<file path="config.mk">
export PLATFORM = ihp-sg13g2
export DESIGN_NAME = serial_subtraction_flat
export DESIGN_NICKNAME = d
export VERILOG_FILES = /design/src/rtl/serial_subtraction_pkg.sv /design/src/rtl/serial_subtraction_if.sv /design/src/rtl/serial_subtraction_fs.sv /design/src/rtl/serial_subtraction.sv /design/src/flat_wrapper.sv
export SDC_FILE = /design/constraint.sdc
export NUM_CORES = 1
export LEC_CHECK = 0
export BUFFER_PORTS_ARGS = -buffer_cell sg13g2_buf_4
export CAP_MARGIN = 5
export CORE_AREA = 18 18 81 84
export DETAILED_ROUTE_END_ITERATION = 8
export DIE_AREA = 0 0 99 102
export SYNTH_ARGS = -nofsm -noshare
export SYNTH_HDL_FRONTEND = slang
export SYNTH_SLANG_ARGS = --single-unit
export TNS_END_PERCENT = 10
</file>
<file path="constraint.sdc">
create_clock -name clk -period 0.8 [get_ports clk]
set_input_delay 0.24 -clock clk [delete_from_list [all_inputs] [get_ports clk]]
set_output_delay 0.24 -clock clk [all_outputs]
set_load 0.005 [all_outputs]
</file>
<file path="src/rtl/serial_subtraction_pkg.sv">
// Shared definitions for the bit-serial subtractor: FSM state encoding and the
// full-subtractor equations used by the single-bit cell.
package serial_subtraction_pkg;

    localparam logic [1:0] ST_IDLE = 2'd0;
    localparam logic [1:0] ST_RUN  = 2'd1;
    localparam logic [1:0] ST_DONE = 2'd2;

    // Returns {bout, d} for a - b - bin.
    function automatic logic [1:0] fs_eval(input logic a, input logic b, input logic bin);
        logic d;
        logic bout;
        d    = a ^ b ^ bin;
        bout = (~a & b) | (~(a ^ b) & bin);
        return {bout, d};
    endfunction

endpackage

</file>
<file path="src/rtl/serial_subtraction_if.sv">
// Start/busy/valid handshake bundle between a controller and the serial subtractor.
// Y carries {borrow, difference}.
interface serial_subtraction_if #(
    parameter int WIDTH = 4
);
    logic             start;
    logic [WIDTH-1:0] A;
    logic [WIDTH-1:0] B;
    logic             in_ready;
    logic             busy;
    logic             out_valid;
    logic             out_ready;
    logic [WIDTH:0]   Y;

    modport master (
        output start, A, B, out_ready,
        input  in_ready, busy, out_valid, Y
    );

    modport slave (
        input  start, A, B, out_ready,
        output in_ready, busy, out_valid, Y
    );
endinterface

</file>
<file path="src/rtl/serial_subtraction_fs.sv">
// Combinational single-bit full subtractor, the subtract-side peer of the full adder cell.
module full_subtractor
    import serial_subtraction_pkg::*;
(
    input  logic i_a,
    input  logic i_b,
    input  logic i_bin,
    output logic o_diff,
    output logic o_bout
);

    assign {o_bout, o_diff} = fs_eval(i_a, i_b, i_bin);

endmodule

</file>
<file path="src/rtl/serial_subtraction.sv">
// Bit-serial Y = A - B, LSB first, one bit per clock through a single full subtractor.
// Difference bits enter Y from the top so the LSB lands in Y[0] after WIDTH steps.
module serial_subtraction
    import serial_subtraction_pkg::*;
#(
    parameter int WIDTH = 4
) (
    input logic               clk,
    input logic               rst,
    serial_subtraction_if.slave bus
);

    localparam int CNT_W = $clog2(WIDTH);

    logic [1:0]       r_state;
    logic [WIDTH-1:0] r_a;
    logic [WIDTH-1:0] r_b;
    logic             r_borrow;
    logic [CNT_W-1:0] r_cnt;
    logic [WIDTH:0]   r_y;
    logic             w_d;
    logic             w_bout;

    full_subtractor u_fs (
        .i_a    (r_a[0]),
        .i_b    (r_b[0]),
        .i_bin  (r_borrow),
        .o_diff (w_d),
        .o_bout (w_bout)
    );

    always_ff @(posedge clk or posedge rst) begin
        if (rst) begin
            r_state  <= ST_IDLE;
            r_a      <= '0;
            r_b      <= '0;
            r_borrow <= 1'b0;
            r_cnt    <= '0;
            r_y      <= '0;
        end else begin
            case (r_state)
                ST_IDLE: begin
                    if (bus.start) begin
                        r_a      <= bus.A;
                        r_b      <= bus.B;
                        r_borrow <= 1'b0;
                        r_cnt    <= '0;
                        r_y      <= '0;
                        r_state  <= ST_RUN;
                    end
                end
                ST_RUN: begin
                    r_y[WIDTH-1:0] <= {w_d, r_y[WIDTH-1:1]};
                    r_borrow       <= w_bout;
                    r_a            <= r_a >> 1;
                    r_b            <= r_b >> 1;
                    // Counter parks at WIDTH-1; it is reloaded on the next capture.
                    if (r_cnt == CNT_W'(WIDTH - 1)) begin
                        r_y[WIDTH] <= w_bout;
                        r_state    <= ST_DONE;
                    end else begin
                        r_cnt <= r_cnt + 1'b1;
                    end
                end
                ST_DONE: begin
                    if (bus.out_ready) begin
                        r_state <= ST_IDLE;
                    end
                end
                default: r_state <= ST_IDLE;
            endcase
        end
    end

    assign bus.in_ready  = (r_state == ST_IDLE);
    assign bus.busy      = (r_state == ST_RUN) || (r_state == ST_DONE);
    assign bus.out_valid = (r_state == ST_DONE);
    assign bus.Y         = r_y;

endmodule

</file>
<file path="src/flat_wrapper.sv">
// flat-port wrapper written by rule: the top's interface ports become plain ports
module serial_subtraction_flat import serial_subtraction_pkg::*;
#(
    parameter int WIDTH = 4
)
  (clk, rst, bus_start, bus_A, bus_B, bus_out_ready, bus_in_ready, bus_busy, bus_out_valid, bus_Y);
  serial_subtraction_if #(.WIDTH(WIDTH)) bus_i ();
  input logic clk;
  input logic rst;
  input wire logic [$bits(bus_i.start)-1:0] bus_start;
  input wire logic [$bits(bus_i.A)-1:0] bus_A;
  input wire logic [$bits(bus_i.B)-1:0] bus_B;
  input wire logic [$bits(bus_i.out_ready)-1:0] bus_out_ready;
  output wire logic [$bits(bus_i.in_ready)-1:0] bus_in_ready;
  output wire logic [$bits(bus_i.busy)-1:0] bus_busy;
  output wire logic [$bits(bus_i.out_valid)-1:0] bus_out_valid;
  output wire logic [$bits(bus_i.Y)-1:0] bus_Y;
  assign bus_i.start = bus_start;
  assign bus_i.A = bus_A;
  assign bus_i.B = bus_B;
  assign bus_i.out_ready = bus_out_ready;
  assign bus_in_ready = bus_i.in_ready;
  assign bus_busy = bus_i.busy;
  assign bus_out_valid = bus_i.out_valid;
  assign bus_Y = bus_i.Y;
  serial_subtraction #(.WIDTH(WIDTH)) u_core (.clk(clk), .rst(rst), .bus(bus_i));
endmodule
</file>
### Word level (Yosys, flattened, before mapping)

Index checks and enable logic that the tools add are counted.

* add/sub/neg operators: 1
* equal/unequal tests: 7
* mux-type cells: 16
* bitwise gates (word level): 7
* reductions and logical operators: 7

Operators by type and width (count)
* $pmux W4 S2: 2
* $mux W2: 5
* $pmux W5 S2: 1
* $reduce_and A3 Y1: 3
* $mux W4: 2
* $ne A2 B2 Y1 const B: 3
* $pmux W2 S3: 1
* $mux W5: 1
* $eq A2 B2 Y1 const B: 2
* $pmux W2 S2: 1
* $add A2 B1 Y2 const B: 1
* $and A1 B1 Y1: 2
* $eq A2 B1 Y1 const B: 1
* $logic_not A2 Y1: 1
* $mux W1: 2
* $ne A2 B1 Y1 const B: 1
* $not A1 Y1: 2
* $pmux W1 S2: 1
* $reduce_and A2 Y1: 1
* $reduce_bool A2 Y1: 1
* $xor A1 B1 Y1: 2
* $logic_or A1 B1 Y1: 1
* $or A1 B1 Y1: 1

* bits in registers: 18
* output and inout bits: 8
* logic and storage cells: 45

### Depth between registers and ports, before layout

Gate-level depths: netlist of run 1.

* depth after elaboration: 6
* gate-level depth with buffers: 6
* mapped depth without buffers: 4

### Hierarchy

A second synthesis of run 1 with hierarchy kept.

* cell total of the unflattened synthesis: 90
* area total of the unflattened synthesis: 1574.7 um^2

Modules (own cells, without submodules)
* serial_subtraction: times used 1, cells each 85, area an instance 1522.1 um^2, seq. area each 881.8 um^2
* full_subtractor: times used 1, cells each 5, area an instance 52.6 um^2, seq. area each 0.0 um^2

### Worst setup path after synthesis of run 1

No wires, ideal clock.

* kind: reg-to-reg
* from: register u_core.r_state[1]
* to: register u_core.r_b[0]
* setup time: 0.122 ns
* data arrival time: 0.667 ns
* data required time: 0.678 ns
* setup slack: 0.011 ns
* stages on the path, launching flop included: 5
* buffers on the path: 1
* cells stage by stage: dfrbpq_1 > nand2b_2 > buf_8 > mux2_1 > mux2_1

* cells in the longest elaborated chain, start to end: 3

RTL lines
* start: declaration: line serial_subtraction.sv:15 `logic [1:0] r_state;`
* start signal: assignment: line serial_subtraction.sv:34 `r_state <= ST_IDLE;`
* start signal: assignment: line serial_subtraction.sv:49 `r_state <= ST_RUN;`
* start signal: assignment: line serial_subtraction.sv:60 `r_state <= ST_DONE;`
* $eq A2 B1 Y1 or $logic_not A2 Y1 (tied branches): line serial_subtraction.sv:41 `case (r_state)`
* $reduce_bool A2 Y1 (no line) or $ne A2 B2 Y1 (tied branches)
* $reduce_and A2 Y1 (no line)
* end signal: assignment: line serial_subtraction.sv:45 `r_b <= bus.B;`
* end signal: assignment: line serial_subtraction.sv:56 `r_b <= r_b >> 1;`
* end: declaration: line serial_subtraction.sv:17 `logic [WIDTH-1:0] r_b;`

Parallel ways exist; a longest one is shown, timed or not.
A chain may end at the register's enable or synchronous reset.

### Worst setup path after layout of run 1

* from: register u_core.r_state[0]
* to: output port bus_busy

* cells in the longest elaborated chain, start to end: 2

RTL lines
* $eq A2 B1 Y1 or $eq A2 B2 Y1 (tied branches): line serial_subtraction.sv:76 `assign bus.busy = (r_state == ST_RUN) || (r_state == ST_DONE);`
* $logic_or A1 B1 Y1 *: line serial_subtraction.sv:76
* end: declaration: line flat_wrapper.sv:15 `output wire logic [$bits(bus_i.busy)-1:0] bus_busy;`

Mark *: on every way between the ends. The rest lies on a longest branch, timed or not.

==> results of run 1 <==
-- through the flow --
step / power [mW] / instances / hold slack [ns]
after detailed placement: 3.43 / 114 / 0.280
after floorplan: 2.96 / 82 / 0.262
after global routing: 4.26 / 128 / 0.177
after CTS: 3.88 / 126 / 0.191
after global placement: 3.39 / 114 / 0.273
final: 4.01 / 128 / 0.198
-- area by class of cell --
cell class | count | area (um2) | share of cell area
sequential | 18 | 887 | 0.420
multi-input combinational | 51 | 588 | 0.279
timing repair buffer | 42 | 523 | 0.248
inverter | 10 | 56.2 | 0.0267
clock buffer | 5 | 45.4 | 0.0215
clock inverter | 2 | 10.9 | 0.00516
-- cell usage in the layout (no fill, tap or decap), drive strengths merged --
cell type | synthesis | routed
buf | 3 | 47
dfrbpq | 18 | 18
inv | 10 | 12
mux2 | 10 | 10
o21ai | 7 | 7
a22oi | 7 | 7
nand2 | 7 | 7
nand2b | 5 | 5
a21oi | 4 | 4
nor2 | 4 | 4
xnor2 | 2 | 2
nand3 | 2 | 2
nor2b | 2 | 2
and2 | 1 | 1
-- flip-flops by register name, summed over array words and instances (netlist names) --
| register | flops |
|---|---|
| u_core.r_b | 4 |
| u_core.bus.Y | 5 |
| u_core.r_borrow | 1 |
| u_core.r_a | 4 |
| u_core.r_cnt | 2 |
| u_core.r_state | 2 |
-- metal layers --
layer / part of all wire / track usage / vias to the layer above
Metal1: - / - / 381
Metal2: 0.56 / 0.106 / 291
Metal3: 0.42 / 0.0676 / 12
Metal4: 0.017 / 0 / 0
Metal5: 0 / 0 / -
-- worst paths after layout --
| kind | start | depth (start not counted) | endpoint | slack [ns] |
|---|---|---|---|---|
| setup / recovery | u_core.r_state[0]$_DFFE_PP0P_ | 4 | bus_busy | -0.15 |
| hold / removal | bus_out_ready | 2 | u_core.r_state[1]$_DFFE_PP0P_ | 0.20 |
| setup reg to reg | u_core.r_state[0]$_DFFE_PP0P_ | 6 | u_core.bus.Y[3]$_DFFE_PP0P_ | -0.09 |
| hold reg to reg | u_core.r_b[2]$_DFFE_PP0P_ | 2 | u_core.r_b[2]$_DFFE_PP0P_ | 0.30 |
| max in group asynchronous | rst | 3 | u_core.r_b[1]$_DFFE_PP0P_ | 0.29 |
| min in group asynchronous | rst | 3 | u_core.r_state[0]$_DFFE_PP0P_ | 0.41 |
-- power by group --
part | switching, mW | total, mW | internal (mW)
Clock | 0.194 | 0.325 | 0.132
Combinational | 0.642 | 1.67 | 1.03
Sequential | 0.211 | 2.02 | 1.80
Total | 1.05 | 4.01 | 2.96
-- kinds of logic (layout without fill, tap and decap cells) --
logic type	after synthesis	count (layout)	synth area share
simple gates	21	21	0.115
compound gates	18	18	0.112
flops	18	18	0.564
buf+inv	13	59	0.0743
mux	10	10	0.116
xor+xnor	2	2	0.0186
-- what timing repair did --
| action | 4_1_cts | 5_1_grt |
|---|---|---|
| setup buffers | 5 | 2 |
| endpoints found under the hold margin | 0 | 0 |
| resized for setup | 7 | 9 |
| pin swaps | 3 | 0 |
| endpoints found under the setup margin | 12 | 20 |
==> results.md, run 1 <==
* Status: complete, but fails checks
* Failing checks: setup timing
* Min Clock Period, post-route at 0.953 ns
* WL Metal3 at 1210 um
* Pins over their slew limit at 0
* Setup_tns at -1.09 ns
* Sink Count at 18
* Rel. slew slack at 0.939
* Filler cell count at 228
* Grt ovf at 0
* Synth-to-layout area growth at 34.9%
* Unique masters post-synth at 17
* Pre-CTS worst setup slack at -0.0704 ns
* Antenna violations before repair at 0
* Worst-path cell chain: buf_8, nand2b_2, nand2_2, buf_8
* Setup CP Type: reg -> out
* Metal4 wire length at 49 um
* Dpl cell area at 1930 um2
* Die height at 102 um
* Vias in the first global route at 709
* Rows at 17
* Worst-Margin Slew at 0.153 ns
* Clock transition at the registers of the reported paths at 0.06 ns
* DR vias/cell at 5.34
* RD Place Congestion at 0.490
* Syn Nets at 94
* # IOs at 20
* Worst setup SP type: flip-flop
* Critical Path RT at 0.56 ns
* Global-route wire length before repair at 4460 um
* CP Max Fanout at 3
* Max-fanout violation count at 0
* Synthesized area at 1560 um2
* Syn avg cell area at 19.1 um2
* Die width at 99 um
* Initial Util at 0.390
* Largest delay share family, worst path: flip-flops
* Critical Path End Type: output pin
* # diodes at 0
* HPWL after detailed placement at 2100 um
* Die area at 10100 um2
* Fin crit share at 1.19
* Final worst slack at -0.153 ns
* TritonCTS clock tree: done
* Final wirelength at 2860 um
* CTS H-tree lvls at 2
* Nets at 140
* Antenna-violating nets left at 0
* Most numerous cell in the Yosys netlist: dfrbpq_1
* Most area-consuming cells after synthesis: dfrbpq_1, mux2_1, a22oi_1, o21ai_1, inv_1
* Clk_skew at 0.00628 ns
* Yosys reg bits at 18
* Tapcells at 0
* Hold Fails Final Rpt at 0
* Slowest stage delay, CP at 0.21 ns
* Crit-path slowest cell: dfrbpq_2
* Area share of the largest cell type after synthesis at 0.564
* Worst Hold Class: in -> reg
* Total GRT Usage at 0.0426
* Final setup fails at 15
* Routed len/inst at 22.3 um
* Leak Pwr at 134 nW
* Post-Layout Inst Area at 2110 um2
* CP arrival at 0.71 ns
* RSZ-0062 raised after global routing: true
* Worst path buffer plus inverter count at 2
* PwrDens at 1900 nW/um2
* Hold Buf Count CTS at 0
* Biggest area consumer among synthesized cells: dfrbpq_1
* Max Clk Rate at 1.05 GHz
* DRC at 0
* Largest net degree at the start of global routing at 9
* Util after Layout at 0.526
* Port bufs at 19
* Via count at 684
* Most used cell along the critical path: buf_8
* Sequential share of the synthesized area at 0.564
* Clk root buf: buf_2
* Max VDD drop at 0.00885 V
* Most frequent cells after synthesis: dfrbpq_1, inv_1, mux2_1
* WL Metal2 at 1590 um
* Clock buffer depth at 2
* Yosys warnings at 1
* CTS buffer count at 5
* DR pass1 iterations at 4
* Initial DRC Count at 43
* CORE AREA at 4010 um2
* Fraction of layout cells with a size suffix above 1 at 0.344
* Primary FF master, synth: dfrbpq_1
* Max-Cap Viols at 0
* Worst-Skew Late Latency at 0.19 ns
* Post-Synthesis Cells at 82
Power figures use the tool's default switching activity.
==> run 2, diff against run 1 <==
--- a/config.mk
+++ b/config.mk
@@ -7,9 +7,11 @@
 export LEC_CHECK = 0
 export BUFFER_PORTS_ARGS = -buffer_cell sg13g2_buf_4
 export CAP_MARGIN = 5
-export CORE_AREA = 18 18 81 84
+export CELL_PAD_IN_SITES_DETAIL_PLACEMENT = 1
+export CELL_PAD_IN_SITES_GLOBAL_PLACEMENT = 1
+export CORE_UTILIZATION = 35
 export DETAILED_ROUTE_END_ITERATION = 8
-export DIE_AREA = 0 0 99 102
+export PLACE_DENSITY = 0.77
 export SYNTH_ARGS = -nofsm -noshare
 export SYNTH_HDL_FRONTEND = slang
 export SYNTH_SLANG_ARGS = --single-unit
==> results.md, run 2 (synthesis gave the netlist of run 1 again) <==
* Metal4 wire length at 87 um (was 49 um)
* Final worst slack at -0.172 ns (was -0.153 ns)
* Fin crit share at 1.22 (was 1.19)
* Status: complete, but fails checks (unchanged)
* Worst setup SP type: flip-flop (unchanged)
* Fraction of layout cells with a size suffix above 1 at 0.320 (was 0.344)
* Filler cell count at 291 (was 228)
* Grt ovf at 0 (unchanged)
* Largest net degree at the start of global routing at 9 (unchanged)
* PwrDens at 1920 nW/um2 (was 1900 nW/um2)
* Tapcells at 0 (unchanged)
* Min Clock Period, post-route at 0.972 ns (was 0.953 ns)
* Synth-to-layout area growth at 28.9% (was 34.9%)
* Critical Path End Type: output pin (unchanged)
* # IOs at 20 (unchanged)
* Sink Count at 18 (unchanged)
* Total GRT Usage at 0.0442 (was 0.0426)
* Antenna-violating nets left at 0 (unchanged)
* Port bufs at 19 (unchanged)
* Die height at 102 um (about the same)
* Routed len/inst at 24.3 um (was 22.3 um)
* Pins over their slew limit at 0 (unchanged)
* Area of the multi-input gates at 575 um2 (was 588 um2)
* Max VDD drop at 0.0109 V (was 0.00885 V)
* Post-Layout Inst Area at 2020 um2 (was 2110 um2)
* Final wirelength at 2970 um (was 2860 um)
* Max-Cap Viols at 0 (unchanged)
* Final setup fails at 18 (was 15)
* Clock transition at the registers of the reported paths at 0.06 ns (about the same)
* TritonCTS clock tree: done (unchanged)
* Max-fanout violation count at 0 (unchanged)
* DR pass1 iterations at 4 (unchanged)
* Leak Pwr at 142 nW (was 134 nW)
* Slowest stage delay, CP at 0.21 ns (about the same)
* Vias in the first global route at 738 (was 709)
* Worst path buffer plus inverter count at 2 (unchanged)
* Most frequent cells in the layout: buf_4, dfrbpq_1, inv_1 (was buf_4, dfrbpq_1, buf_1)
* Clk root buf: buf_2 (unchanged)
* Worst Hold Class: in -> reg (unchanged)
* Rel. slew slack at 0.934 (was 0.939)
* DR vias/cell at 5.66 (was 5.34)
* RD Place Congestion at 0.458 (was 0.490)
* Util after Layout at 0.474 (was 0.526)
* Dpl cell area at 1880 um2 (was 1930 um2)
* CP Max Fanout at 4 (was 3)
* Most common cell after layout, fill and taps aside: buf_4 (unchanged)
* Hold Fails Final Rpt at 0 (unchanged)
* Reg area at 887 um2 (unchanged)
* CORE AREA at 4260 um2 (was 4010 um2)
* Clk_skew at 0.00968 ns (was 0.00628 ns)
* CTS buffer count at 5 (unchanged)
* Failing checks: setup timing (unchanged)
* Worst-Skew Late Latency at 0.20 ns (was 0.19 ns)
* DRC at 0 (unchanged)
* Global-route wire length before repair at 4770 um (was 4460 um)
* Worst-path cell chain: buf_2, nand2b_2, nand2_2, buf_8 (was buf_8, nand2b_2, nand2_2, buf_8)
* Clock buffer depth at 2 (unchanged)
* Worst-Margin Slew at 0.165 ns (was 0.153 ns)
* Setup_tns at -1.40 ns (was -1.09 ns)
* WL Metal3 at 1070 um (was 1210 um)
* CTS H-tree lvls at 2 (unchanged)
* Rows at 17 (unchanged)
* Nets at 134 (was 140)
* WL Metal2 at 1810 um (was 1590 um)
* Setup CP Type: reg -> out (unchanged)
* Die area at 10400 um2 (was 10100 um2)
* Critical Path RT at 0.56 ns (about the same)
* Max Clk Rate at 1.03 GHz (was 1.05 GHz)
* # diodes at 0 (unchanged)
* Antenna violations before repair at 0 (unchanged)
* Initial DRC Count at 21 (was 43)
* Crit-path slowest cell: dfrbpq_2 (unchanged)
* Largest delay share family, worst path: flip-flops (unchanged)
* Largest register FFs at 5 (unchanged)
* CP arrival at 0.73 ns (was 0.71 ns)
* RSZ-0062 raised after global routing: true (unchanged)
* Die width at 102 um (was 99 um)
* Power, Total at 3.87 mW (was 4.01 mW)
* Initial Util at 0.367 (was 0.390)
* HPWL after detailed placement at 2330 um (was 2100 um)
* Via count at 690 (was 684)
## run 2: cell count changes in the layout (fill, tap and decap cells not counted), sizes merged
| cell | change |
|---|---|
| buf | -6 |
## run 2: routing by layer
layer	track usage	part of all wire
Metal2	0.133	0.61
Metal3	0.0552	0.36
Metal4	0	0.029
Metal5	0	0
## run 2: timing repair
action | in CTS | in global routing
setup buffers | 5 | 0
endpoints found under the setup margin | 18 | 20
pin swaps | 7 | 0
hold buffers | 0 | 0
resized for setup | 3 | 8
## run 2: cell type report
class / count / share of cell area
inverters: 10 / 0.0279
multi-input cells: 51 / 0.285
flip-flops and latches: 18 / 0.440
repair buffers: 36 / 0.219
clock inverters: 2 / 0.00540
clock buffers: 5 / 0.0225
## run 2: through the flow
| step | hold slack [ns] | worst slack, ns | std cells |
|---|---|---|---|
| after floorplan | 0.262 | 0.0114 | 82 |
| after global placement | 0.278 | -0.0830 | 110 |
| after detailed placement | 0.278 | -0.147 | 110 |
| after CTS | 0.202 | -0.182 | 122 |
| after global routing | 0.198 | -0.226 | 122 |
| final | 0.205 | -0.172 | 122 |
## run 2: path summary, 6_finish.rpt
| path | depth (start not counted) | slack [ns] | start | to |
|---|---|---|---|---|
| setup reg to reg | 4 | -0.10 | u_core.r_state[0]$_DFFE_PP0P_ | u_core.r_b[0]$_DFFE_PP0P_ |
| hold reg to reg | 2 | 0.29 | u_core.r_a[3]$_DFFE_PP0P_ | u_core.r_a[3]$_DFFE_PP0P_ |
| hold / removal | 2 | 0.20 | bus_out_ready | u_core.r_state[1]$_DFFE_PP0P_ |
| setup / recovery | 4 | -0.17 | u_core.r_state[0]$_DFFE_PP0P_ | bus_busy |
| min in group asynchronous | 2 | 0.32 | rst | u_core.bus.Y[0]$_DFFE_PP0P_ |
| max in group asynchronous | 3 | 0.30 | rst | u_core.r_borrow$_DFFE_PP0P_ |
## run 2: power breakdown
part	internal, mW	switching [mW]
Combinational	0.890	0.616
Sequential	1.80	0.219
Clock	0.132	0.214
==> run 3, diff against run 2 <==
--- a/config.mk
+++ b/config.mk
@@ -7,11 +7,11 @@
 export LEC_CHECK = 0
 export BUFFER_PORTS_ARGS = -buffer_cell sg13g2_buf_4
 export CAP_MARGIN = 5
-export CELL_PAD_IN_SITES_DETAIL_PLACEMENT = 1
-export CELL_PAD_IN_SITES_GLOBAL_PLACEMENT = 1
-export CORE_UTILIZATION = 35
+export CELL_PAD_IN_SITES_DETAIL_PLACEMENT = 2
+export CELL_PAD_IN_SITES_GLOBAL_PLACEMENT = 2
+export CORE_UTILIZATION = 32
 export DETAILED_ROUTE_END_ITERATION = 8
-export PLACE_DENSITY = 0.77
+export PLACE_DENSITY = 0.83
 export SYNTH_ARGS = -nofsm -noshare
 export SYNTH_HDL_FRONTEND = slang
 export SYNTH_SLANG_ARGS = --single-unit
==> results.md, run 3 (synthesis gave the netlist of run 1 again) <==
* Worst-path cell chain: buf_2, nand2b_2, nand2_2, buf_8 (unchanged)
* Slowest stage delay, CP at 0.20 ns (was 0.21 ns)
* Setup CP Type: reg -> out (unchanged)
* PwrDens at 1990 nW/um2 (was 1920 nW/um2)
* Die height at 105 um (was 102 um)
* R2R Setup Slk at -0.10 ns (about the same)
* Clock buffer depth at 2 (unchanged)
* Clk_skew at 0.00460 ns (was 0.00968 ns)
* Setup_tns at -1.40 ns (about the same)
* CP Max Fanout at 4 (unchanged)
* Final setup fails at 18 (unchanged)
* Global-route wire length before repair at 5840 um (was 4770 um)
* Rows at 18 (was 17)
* HPWL after detailed placement at 2530 um (was 2330 um)
* CORE AREA at 4740 um2 (was 4260 um2)
* Final worst slack at -0.158 ns (was -0.172 ns)
* Clk root buf: buf_4 (was buf_2)
* Largest register FFs at 5 (unchanged)
* Fin crit share at 1.20 (was 1.22)
* TritonCTS clock tree: done (unchanged)
* Metal4 wire length at 39 um (was 87 um)
* Vias in the first global route at 830 (was 738)
* RD Place Congestion at 0.484 (was 0.458)
* Hold Buf Count CTS at 0 (unchanged)
* Hold Fails Final Rpt at 0 (unchanged)
* Rel. slew slack at 0.933 (was 0.934)
* # IOs at 20 (unchanged)
* Worst Hold Class: in -> reg (unchanged)
* Sink Count at 18 (unchanged)
* Synth-to-layout area growth at 35.2% (was 28.9%)
* Worst-Margin Slew at 0.168 ns (was 0.165 ns)
* Most common cell after layout, fill and taps aside: buf_4 (unchanged)
* Min Clock Period, post-route at 0.958 ns (was 0.972 ns)
* Max-fanout violation count at 0 (unchanged)
* Total GRT Usage at 0.0512 (was 0.0442)
* Worst setup SP type: flip-flop (unchanged)
* Critical Path End Type: output pin (unchanged)
* Final hold slack at 0.225 ns (was 0.205 ns)
* Max VDD drop at 0.0119 V (was 0.0109 V)
* Critical Path RT at 0.56 ns (about the same)
* Crit Reg-Reg Startpoint: u_core.r_state[0]$_DFFE_PP0P_ (unchanged)
* Initial Util at 0.330 (was 0.367)
* Crit-path slowest cell: dfrbpq_2 (unchanged)
* Status: complete, but fails checks (unchanged)
* DR pass1 iterations at 4 (unchanged)
* Max Clk Rate at 1.04 GHz (was 1.03 GHz)
* Die width at 105 um (was 102 um)
* Routed len/inst at 29.0 um (was 24.3 um)
* Pins over their slew limit at 0 (unchanged)
* DR vias/cell at 5.56 (was 5.66)
* RSZ-0062 raised after global routing: true (unchanged)
* Nets at 136 (was 134)
* Grt ovf at 0 (unchanged)
* Worst Min Path Start: bus_out_ready (unchanged)
* Leak Pwr at 174 nW (was 142 nW)
* Largest net degree at the start of global routing at 9 (unchanged)
* Die area at 11000 um2 (was 10400 um2)
* WL Metal2 at 2240 um (was 1810 um)
* Clock transition at the registers of the reported paths at 0.04 ns (was 0.06 ns)
* Worst-Skew Late Latency at 0.19 ns (was 0.20 ns)
* Reg-to-Reg End: u_core.bus.Y[0]$_DFFE_PP0P_ (was u_core.r_b[0]$_DFFE_PP0P_)
* WL Metal3 at 1330 um (was 1070 um)
* Port bufs at 19 (unchanged)
* CP arrival at 0.72 ns (was 0.73 ns)
* DRC at 0 (unchanged)
* Antenna-violating nets left at 0 (unchanged)
* Failing checks: setup timing (unchanged)
* Worst Hold Path EP: u_core.r_state[1]$_DFFE_PP0P_ (unchanged)
* Filler cell count at 320 (was 291)
* Hold path cells at 2 (unchanged)
* Via count at 690 (unchanged)
* Initial DRC Count at 30 (was 21)
* # diodes at 0 (unchanged)
* Tapcells at 0 (unchanged)
* Reg2Reg Depth at 5 (was 4)
* Antenna violations before repair at 0 (unchanged)
* Final wirelength at 3600 um (was 2970 um)
* CTS buffer count at 5 (unchanged)
* CTS H-tree lvls at 2 (unchanged)
* Most frequent cells in the layout: buf_4, dfrbpq_1, inv_1, buf_1, mux2_1 (was buf_4, dfrbpq_1, inv_1)
* Max-Cap Viols at 0 (unchanged)
* Fraction of layout cells with a size suffix above 1 at 0.323 (was 0.320)
==> run 3: area by class of cell <==
type / instances / area (um2) / area share
Sequential cell: 18 / 885 / 0.419
Timing Repair Buffer: 38 / 510 / 0.241
Clock inverter: 2 / 10.9 / 0.00515
Multi-Input combinational cell: 51 / 579 / 0.274
Inverter: 10 / 56.2 / 0.0266
Clock buffer: 5 / 72.6 / 0.0343
==> run 3: what timing repair did <==
item / in CTS / in global routing
endpoints found under the setup margin: 18 / 19
endpoints found under the hold margin: 0 / 0
gates resized for setup: 8 / 6
gates cloned: 0 / 0
pin swaps: 7 / 1
setup buffers: 6 / 1
==> run 3: power by group <==
group	total [mW]	internal [mW]	switching (mW)
clock	0.457	0.237	0.219
combinational	1.71	0.992	0.720
sequential	2.03	1.81	0.224
==> run 3: per-stage QoR <==
| step | cell area, um2 | power (mW) | std cells | utilization | setup slack (ns) |
|---|---|---|---|---|---|
| final | 2110 | 4.20 | 124 | 0.446 | -0.158 |
| after detailed placement | 1920 | 3.49 | 110 | 0.405 | -0.118 |
| after global routing | 2110 | 4.47 | 124 | 0.446 | -0.211 |
| after global placement | 1920 | 3.38 | 110 | 0.405 | -0.0566 |
| after CTS | 2080 | 4.11 | 123 | 0.438 | -0.188 |
| after floorplan | 1560 | 2.96 | 82 | - | 0.0114 |
==> run 3: how the worst max path moves through the flow <==
stage | startpoint | end | slack [ns] | cells past startpoint
final | u_core.r_state[0]$_DFFE_PP0P_ | bus_busy | -0.16 | 4
after global routing | u_core.r_state[0]$_DFFE_PP0P_ | bus_busy | -0.21 | 4
after CTS | u_core.r_state[0]$_DFFE_PP0P_ | bus_busy | -0.19 | 4
after detailed placement | bus_start | u_core.bus.Y[0]$_DFFE_PP0P_ | -0.12 | 5
after global placement | bus_start | u_core.r_a[3]$_DFFE_PP0P_ | -0.06 | 5
after floorplan | u_core.r_state[1]$_DFFE_PP0P_ | u_core.r_b[0]$_DFFE_PP0P_ | 0.01 | 4
==> run 3: critical path: cells and delay by family, from the launching register on <==
kind	cells	cell delay, ns
and+or+nand+nor	2	0.18
buffers and inverters	2	0.15
DFF	1	0.20
==> run 3: metal layers <==
metal	GRT usage	vias up	part of all wire
Metal5	0	-	0
Metal4	0	0	0.011
Metal3	0.0671	4	0.37
Metal2	0.148	315	0.62
Metal1	-	371	-
